**src/rtl/t_ramp_gen_pkg.sv**
```systemverilog
// Shared fixed-point and state definitions for the temperature path.
// T samples are signed Q7.0; the ramp accumulator is signed Q8.7.
package t_ramp_gen_pkg;

  localparam int FRAC_BITS = 7;
  localparam int T_W       = 8;
  localparam int ACC_W     = T_W + FRAC_BITS + 1;

  typedef enum logic [1:0] {
    ST_IDLE = 2'd0,
    ST_RAMP = 2'd1,
    ST_HOLD = 2'd2
  } state_e;

  // Q7.0 -> Q8.7, sign-extended into the accumulator width
  function automatic logic signed [ACC_W-1:0] t_to_acc(input logic signed [T_W-1:0] t);
    return {t[T_W-1], t, {FRAC_BITS{1'b0}}};
  endfunction

endpackage

```
**src/rtl/t_ramp_gen_sample_tick_div.sv**
```systemverilog
// Sample-rate divider: counts 0..TICK_DIV-1 while enabled, tick on the last count.
// clear restarts the count at 0 so the first tick lands TICK_DIV clocks later.
module sample_tick_div #(
  parameter int unsigned TICK_DIV = 16
) (
  input  logic clk,
  input  logic rst_n,
  input  logic clear,
  input  logic en,
  output logic tick
);

  localparam int CNT_W = $clog2(TICK_DIV);

  logic [CNT_W-1:0] cnt_q, cnt_d;

  assign tick = en && (cnt_q == CNT_W'(TICK_DIV - 1));

  always_comb begin
    cnt_d = cnt_q;
    if (clear) begin
      cnt_d = '0;
    end else if (en) begin
      cnt_d = tick ? '0 : cnt_q + CNT_W'(1);
    end
  end

  always_ff @(posedge clk or negedge rst_n) begin
    if (!rst_n) begin
      cnt_q <= '0;
    end else begin
      cnt_q <= cnt_d;
    end
  end

endmodule

```
**src/rtl/t_ramp_gen.sv**
```systemverilog
// Temperature trajectory source: start value, clamped ramp to target, hold, done.
// One registered sample per TICK_DIV clocks; abort returns to IDLE, keeping T_out.
module t_ramp_gen
  import t_ramp_gen_pkg::*;
#(
  parameter int unsigned TICK_DIV = 16
) (
  input  logic                  clk,
  input  logic                  rst_n,
  input  logic                  start,
  input  logic                  abort,
  input  logic signed [T_W-1:0] T_start,
  input  logic signed [T_W-1:0] T_target,
  input  logic        [T_W-1:0] rate,
  input  logic        [T_W-1:0] hold_len,
  output logic signed [T_W-1:0] T_out,
  output logic                  t_valid,
  output logic                  init_out,
  output logic                  busy,
  output logic                  done
);

  state_e                  state_q, state_d;
  logic signed [ACC_W-1:0] acc_q, acc_d;
  logic signed [T_W-1:0]   tgt_q, tgt_d;
  logic        [T_W-1:0]   rate_q, rate_d;
  logic        [T_W-1:0]   hold_len_q, hold_len_d;
  logic        [T_W-1:0]   hold_cnt_q, hold_cnt_d;
  logic                    dir_up_q, dir_up_d;
  logic signed [T_W-1:0]   t_out_q, t_out_d;
  logic                    t_valid_q, t_valid_d;
  logic                    init_q, init_d;
  logic                    busy_q, busy_d;
  logic                    done_q, done_d;

  logic                    start_acc;
  logic                    tick;
  logic signed [ACC_W:0]   acc_ext, rate_ext, tgt_ext, step_sum;
  logic                    reached;

  assign start_acc = start && !abort && (state_q == ST_IDLE);

  sample_tick_div #(
    .TICK_DIV (TICK_DIV)
  ) u_tick (
    .clk   (clk),
    .rst_n (rst_n),
    .clear (start_acc || abort),
    .en    (state_q != ST_IDLE),
    .tick  (tick)
  );

  // One extra bit so a step past +/-full scale is compared, not wrapped
  assign acc_ext  = {acc_q[ACC_W-1], acc_q};
  assign rate_ext = $signed({{(ACC_W + 1 - T_W){1'b0}}, rate_q});
  assign tgt_ext  = {tgt_q[T_W-1], t_to_acc(tgt_q)};
  assign step_sum = dir_up_q ? (acc_ext + rate_ext) : (acc_ext - rate_ext);
  assign reached  = dir_up_q ? (step_sum >= tgt_ext) : (step_sum <= tgt_ext);

  always_comb begin
    state_d    = state_q;
    acc_d      = acc_q;
    tgt_d      = tgt_q;
    rate_d     = rate_q;
    hold_len_d = hold_len_q;
    hold_cnt_d = hold_cnt_q;
    dir_up_d   = dir_up_q;
    t_out_d    = t_out_q;
    t_valid_d  = 1'b0;
    init_d     = 1'b0;
    done_d     = 1'b0;

    if (abort) begin
      state_d = ST_IDLE;
    end else begin
      case (state_q)
        ST_IDLE: begin
          if (start) begin
            tgt_d      = T_target;
            rate_d     = rate;
            hold_len_d = hold_len;
            hold_cnt_d = hold_len;
            dir_up_d   = (T_target > T_start);
            acc_d      = t_to_acc(T_start);
            t_out_d    = T_start;
            t_valid_d  = 1'b1;
            init_d     = 1'b1;
            // Zero rate holds at the start value, never jumping to target
            state_d    = ((rate == '0) || (T_start == T_target)) ? ST_HOLD : ST_RAMP;
          end
        end
        ST_RAMP: begin
          if (tick) begin
            if (reached) begin
              acc_d      = t_to_acc(tgt_q);
              hold_cnt_d = hold_len_q;
              state_d    = ST_HOLD;
            end else begin
              acc_d = step_sum[ACC_W-1:0];
            end
            t_out_d   = acc_d[FRAC_BITS +: T_W];
            t_valid_d = 1'b1;
          end
        end
        ST_HOLD: begin
          if (tick) begin
            if (hold_cnt_q == '0) begin
              done_d  = 1'b1;
              state_d = ST_IDLE;
            end else begin
              t_out_d    = acc_q[FRAC_BITS +: T_W];
              t_valid_d  = 1'b1;
              hold_cnt_d = hold_cnt_q - 8'd1;
            end
          end
        end
        default: state_d = ST_IDLE;
      endcase
    end

    busy_d = (state_d != ST_IDLE);
  end

  always_ff @(posedge clk or negedge rst_n) begin
    if (!rst_n) begin
      state_q    <= ST_IDLE;
      acc_q      <= '0;
      tgt_q      <= '0;
      rate_q     <= '0;
      hold_len_q <= '0;
      hold_cnt_q <= '0;
      dir_up_q   <= 1'b0;
      t_out_q    <= '0;
      t_valid_q  <= 1'b0;
      init_q     <= 1'b0;
      busy_q     <= 1'b0;
      done_q     <= 1'b0;
    end else begin
      state_q    <= state_d;
      acc_q      <= acc_d;
      tgt_q      <= tgt_d;
      rate_q     <= rate_d;
      hold_len_q <= hold_len_d;
      hold_cnt_q <= hold_cnt_d;
      dir_up_q   <= dir_up_d;
      t_out_q    <= t_out_d;
      t_valid_q  <= t_valid_d;
      init_q     <= init_d;
      busy_q     <= busy_d;
      done_q     <= done_d;
    end
  end

  assign T_out    = t_out_q;
  assign t_valid  = t_valid_q;
  assign init_out = init_q;
  assign busy     = busy_q;
  assign done     = done_q;

endmodule

```
**config.mk**
```make
export PLATFORM = asap7
export DESIGN_NAME = t_ramp_gen
export DESIGN_NICKNAME = d
export VERILOG_FILES = /design/src/rtl/t_ramp_gen_pkg.sv /design/src/rtl/t_ramp_gen_sample_tick_div.sv /design/src/rtl/t_ramp_gen.sv
export SDC_FILE = /design/constraint.sdc
export NUM_CORES = 1
export LEC_CHECK = 0
export BUFFER_PORTS_ARGS = -buffer_cell BUFx2_ASAP7_75t_R
export CORE_MARGIN = 1.5
export CORE_UTILIZATION = 55
export CORNER = BC
export CTS_CLUSTER_DIAMETER = 30
export DETAILED_ROUTE_END_ITERATION = 16
export PLACE_DENSITY_LB_ADDON = 0.1
export RECOVER_POWER = 50
export SETUP_SLACK_MARGIN = 15.0
export SLEW_MARGIN = 20
export SYNTH_ARGS = -nofsm -noshare
export SYNTH_HDL_FRONTEND = slang
export SYNTH_SLANG_ARGS = --single-unit
```
**constraint.sdc**
```tcl
# times in ps, capacitances in fF
create_clock -name clk -period 670 [get_ports clk]
set_input_delay 134 -clock clk [delete_from_list [all_inputs] [get_ports clk]]
set_output_delay 134 -clock clk [all_outputs]
set_load 1 [all_outputs]
```
==> flow_summary.yaml, run 1 <==
timing:
  fin_crit_sh_pct: 94.7
  relSlewSlack_pct: 52.4
  rsz0062_at_grt: "false"
  worst_pin_slew_ps: 152
  finalSetupViolCount: 0
  clock.fmax_mhz: 1580
  tns_ps: 0
  fin_worst_skew_ps: 4.66
  maxSlewViolCount: 0
  finalHoldViolCount: 0
  period_needed_ps: 635
clock_network:
  clk_pin_slew_ps: 20
  clk_latency_ps: 49
  cts_buffers: 9
  cts.htree.levels: 3
  clock_sinks: 67
  cts_tree: "done"
  hold_buffers: 0
  cts-root-to-sink-buffers: 2
  cts-root-buf: "BUFx4"
placed_design:
  hpwl_um: 1590
  port_buffers: 47
  gp_congestion: 0.574
global_routing:
  top_usage_layer: "M2"
  grt_pass1_vias: 6707
  grt_util_m4_pct: 2.39
  grtUsagem3_pct: 20.6
  grt_use_total_pct: 9.92
  grt_max_degree: 68
  m2_usage_pct: 23.1
  overflow: 0
  grt_pass1_wl_um: 3410
logic_synthesis:
  ys_ff_latch: 67
  synth-seq-area-share_pct: 27.0
  synth-async-reset-ratio_pct: 100
  syn_avg_cell_area_um2: 0.127
  yosys_warnings: 1
  yosys.cell_types.count: 42
  ys_top_cells_by_area: "DFFASRHQNx1, AO21x1, OR3x1"
  synth_flop_cell: "DFFASRHQNx1"
  syn_inst: 740
  synth_top_cell_area_share_pct: 27.0
  netlist_area_um2: 93.9
  yosysTopAreaCell: "DFFASRHQNx1"
drt:
  dr_wl_m3_um: 1090
  postRouteAntennaNets: 0
  wire_per_inst_um: 2.31
  wl_m4_um: 235
  via_per_inst: 7.97
  drt_iter0_markers: 178
  routed_wl_um: 2150
  drc: 0
  drtPass1Iterations: 4
  drt-m2-wl_um: 782
  vias: 7394
power:
  p_per_area_nw_per_um2: 12200
  ir_worst_vdd_mv: 2.94
  total_power_mw: 1.24
  power.leakage_nw: 56.8
layout:
  antennaDiodeCount: 0
  layout.nets: 867
  layout_common_cells: "DFFASRHQNx1, TIEHIx1, AO21x1, INVx1, OR3x1"
  drive_above_1_share_pct: 31.5
  synthToLayoutAreaGrowth_pct: 8.79
floorplan:
  die_h_um: 16.1
  start_util_pct: 56.9
  dieWidth_um: 16.1
  ios: 48
  coreArea_um2: 165
  die-area_um2: 258
  num_rows: 47
critical_path:
  crit_path_top_delay_cell: "DFFASRHQNx1"
  crit_chain: "INVx1, BUFx3, OR3x1, AND3x1, AO211x2, OR3x1, AO31x2, OAI21x1, INVx1, OA21x2, AO21x1, FAx1, XNOR2x2, OR5x1, OR4x1, OR3x1, OR4x1, OA31x2, AO222x2, OAI21x1, AND2x2, AO221x1"
  start_kind: "flop"
  arrival_ps: 670
  cpPeakStageDelay_ps: 44
  path_class: "flop to flop"
  path_max_fanout: 20
  crit_required_ps: 705
  cp_common_cell: "OR3x1"
  end_kind: "flop"
outcome:
  status: "complete, no violations"
job:
  cap_violations: 0
hold_path:
  hp-class: "flop to flop"
-- path summary, 6_finish.rpt --
kind	slack, ps	endpoint	startpoint	cells past startpoint
max in group asynchronous	446	rate_q[5]	rst_n	3
setup reg to reg	35	hold_cnt_q[0]	dir_up_q	22
hold reg to reg	39	T_out[2]	T_out[2]	1
min in group asynchronous	87	t_valid	rst_n	1
hold / removal	39	T_out[2]	T_out[2]	1
setup / recovery	35	hold_cnt_q[0]	dir_up_q	22
-- synthesized netlist by cell type (4+ instances only) --
cell type	count
NAND2x1	44
AND3x1	34
OA31x2	4
OAI21x1	19
AO221x1	6
AOI211x1	11
OA211x2	26
OR2x2	16
MAJx2	8
XOR2x2	15
OR4x1	24
AO21x1	63
AO32x1	8
AOI22x1	19
AO211x2	6
AOI21x1	24
AND4x1	12
DFFASRHQNx1	67
OA21x2	34
AND2x2	33
OR3x1	56
NOR2x1	40
INVx1	59
XNOR2x2	28
NOR3x1	6
BUFx6f	6
BUFx2	47
-- per-stage QoR --
step / setup WS, ps / instance area (um2) / cells / hold WS, ps / util, %
after floorplan: 37.2 / 96.8 / 806 / 37.2 / -
after global placement: 18.0 / 99.8 / 907 / 38.3 / 60.4
after detailed placement: 3.91 / 99.8 / 907 / 38.6 / 60.4
after CTS: 22.4 / 102 / 925 / 38.7 / 61.7
after global routing: 20.7 / 102 / 928 / 39.9 / 61.9
final: 35.2 / 102 / 928 / 38.6 / 61.9
-- routing by layer --
metal  vias to the layer above  part of all wire (%)
M1                        2752                     -
M3                         498                    51
M4                          44                    11
M7                           -                     0
M2                        4100                    36
M5                           0                   1.7
M6                           0                     0
-- worst max-delay path, delay by kind of cell (launching register included) --
| family | cells | cell delay (ps) |
|---|---|---|
| buffers and inverters | 3 | 68 |
| and+or+nand+nor | 8 | 209 |
| xor gates and xnor gates | 1 | 31 |
| AOI/OAI and AO/OA | 9 | 219 |
| adders and majority gates | 1 | 43 |
| DFF | 1 | 44 |
-- sequential cells by signal, indices dropped and copies added, names as in the netlist, 2 cells and up --
signal and cells:
acc_q 16, T_out 8, hold_cnt_q 8, hold_len_q 8
rate_q 8, tgt_q 8, u_tick.cnt_q 4, state_q 2
-- report_power, final --
| group | internal, mW | switching, mW |
|---|---|---|
| Combinational | 0.395 | 0.456 |
| Sequential | 0.199 | 0.0765 |
| Clock | 0.0487 | 0.0667 |
| Total | 0.643 | 0.599 |
-- area by class of cell --
class | instances | area (um2)
tie cells | 67 | 2.93
well taps | 94 | 2.74
flip-flops and latches | 67 | 25.4
repair buffers | 65 | 4.97
inverters | 60 | 2.65
multi-input cells | 559 | 61.5
clock inverters | 6 | 0.773
clock buffers | 10 | 1.15
fillers | 915 | 63.0
-- timing repair --
action	CTS	global route
setup endpoints to repair	6	6
pin swaps	1	1
resized for setup	0	1
setup buffers	2	0
cloned	0	1
-- cells by family after synthesis --
group	synth area share [%]
buf+inv	7.50
fa+ha+maj	1.55
other cells	0.0466
compound gates	29.7
simple gates	26.8
xor+xnor	7.34
flops	27.0
No activity file was read; power rests on OpenSTA's default activity.
==> inputs of run 2 (changes only) <==
- REMOVE_ABC_BUFFERS: unset -> 1
==> flow_summary.yaml, run 2 (synthesis gave the netlist of run 1 again) <==
outcome:
  status: "complete, no violations"
layout:
  fill_cells: 923
  layout_common_cells: "DFFASRHQNx1, TIEHIx1, AO21x1, INVx1, OR3x1"
  synthToLayoutAreaGrowth_pct: 8.25
  antennaDiodeCount: 0
  largest-register: "acc_q"
  largest_register_ffs: 16
  layout.nets: 863
  fin_util_pct: 61.5
  drive_above_1_share_pct: 31.1
clock_network:
  clock_sinks: 67
  cts-root-buf: "BUFx4"
  cts_tree: "done"
  clk_latency_ps: 48
  clk_pin_slew_ps: 17
  cts.htree.levels: 3
  cts-root-to-sink-buffers: 2
  cts_buffers: 9
timing:
  tns_ps: 0
  worst_pin_slew_ps: 165
  period_needed_ps: 634
  relSlewSlack_pct: 48.5
  maxSlewViolCount: 0
  setup_slack_ps: 35.8
  finalSetupViolCount: 0
  rsz0062_at_grt: "false"
  timing.hold.ws_ps: 38.9
  clock.fmax_mhz: 1580
  fin_crit_sh_pct: 94.7
  finalHoldViolCount: 0
  fin_worst_skew_ps: 3.71
hold_path:
  min_to: "T_out[4]"
  hold_path_startpoint: "T_out[4]"
  hp-class: "flop to flop"
  hold_path_depth: 1
power:
  p_per_area_nw_per_um2: 12100
  power.leakage_nw: 56.4
  ir_worst_vdd_mv: 3.11
floorplan:
  ios: 48
  num_rows: 47
  dieWidth_um: 16.1
  start_util_pct: 56.9
  die-area_um2: 258
  die_h_um: 16.1
  coreArea_um2: 165
critical_path:
  path_max_fanout: 10
  regToRegStartpoint: "rate_q[1]"
  crit_required_ps: 714
  crit_start: "rate_q[1]"
  start_kind: "flop"
  rrSetupSlack_ps: 36
  arrival_ps: 678
  path_class: "flop to flop"
  reg2reg_depth: 22
  reg2reg_to: "hold_cnt_q[0]"
  end_kind: "flop"
drt:
  via_per_inst: 7.99
  drc: 0
  vias: 7372
  drtPass1Iterations: 4
  drt_iter0_markers: 221
  postRouteAntennaNets: 0
  wire_per_inst_um: 2.30
  routed_wl_um: 2120
placed_design:
  place_ws_ps: 1.44
  gp_congestion: 0.592
  hpwl_um: 1590
  port_buffers: 47
global_routing:
  grt_use_total_pct: 9.72
  grt_max_degree: 43
  grt_pass1_vias: 6513
  grt_pass1_wl_um: 3310
  overflow: 0
job:
  cap_violations: 0
-- run 2: cell count changes in the layout (fill, tap and decap cells not counted), sizes merged --
cell,change
INV,-2
BUF,-3
OA31,+1
CKINVDC,-1
-- run 2: report_power, final --
part	leakage, nW	total (mW)	switching, mW	internal, mW
sequential	7.70	0.283	0.0836	0.199
combinational	47.6	0.845	0.452	0.393
clock	1.20	0.106	0.0572	0.0487
total	56.4	1.23	0.593	0.641
-- run 2: per-layer routing --
layer  track usage, %  wire length [um]
M6                  0                 0
M3               20.4              1090
M5               2.03                43
M2               22.3               766
M7                  0                 0
M4               2.24               217
-- run 2: critical path, stage by stage, from the launching register on --
cell and delay (ps):
DFFASRHQNx1 44, BUFx3 22, AND5x1 38, OR3x1 20, AND3x1 31, AO211x2 29, AO211x2 21, AO31x2 24
OAI21x1 17, INVx1 14, AO21x1 15, AO21x1 17, FAx1 44, XNOR2x2 31, OR5x1 30, OR4x1 27
OR3x1 21, OR4x1 34, OA31x2 30, AO222x2 38, OA21x2 25, OA33x2 30, AO221x1 23
-- run 2: worst max path at each step --
stage / end / slack, ps / cells after the start
3_3_place_gp: hold_cnt_q[0] / 12 / 21
5_1_grt: hold_cnt_q[0] / 20 / 22
4_1_cts: hold_cnt_q[0] / 24 / 21
3_5_place_dp: hold_cnt_q[0] / 1 / 21
6_report: hold_cnt_q[0] / 36 / 22
2_1_floorplan: hold_cnt_q[0] / -38 / 21
-- run 2: timing repair --
| item | CTS | global route |
|---|---|---|
| cloned | 0 | 2 |
| setup endpoints to repair | 6 | 6 |
| resized for setup | 1 | 1 |
| pin swaps | 1 | 1 |
| hold endpoints to repair | 0 | 0 |
| setup buffers | 1 | 0 |
| hold buffers | 0 | 0 |
-- run 2: metrics by stage --
| step | cell area, um2 | power (mW) | std cells |
|---|---|---|---|
| 2_1_floorplan | 92.4 | 0.984 | 752 |
| 3_3_place_gp | 99.6 | 1.10 | 905 |
| 3_5_place_dp | 99.6 | 1.11 | 905 |
| 4_1_cts | 101 | 1.21 | 921 |
| 5_1_grt | 102 | 1.27 | 923 |
| 6_report | 102 | 1.23 | 923 |
-- run 2: layout make-up --
cell class	instances	area, um2	area share [%]
Multi-Input combinational cell	560	61.8	60.8
Sequential cell	67	25.4	25.0
Timing Repair Buffer	60	4.55	4.48
Tie cell	67	2.93	2.88
Tap cell	94	2.74	2.70
Inverter	60	2.67	2.63
Clock buffer	12	1.30	1.28
Clock inverter	3	0.262	0.258
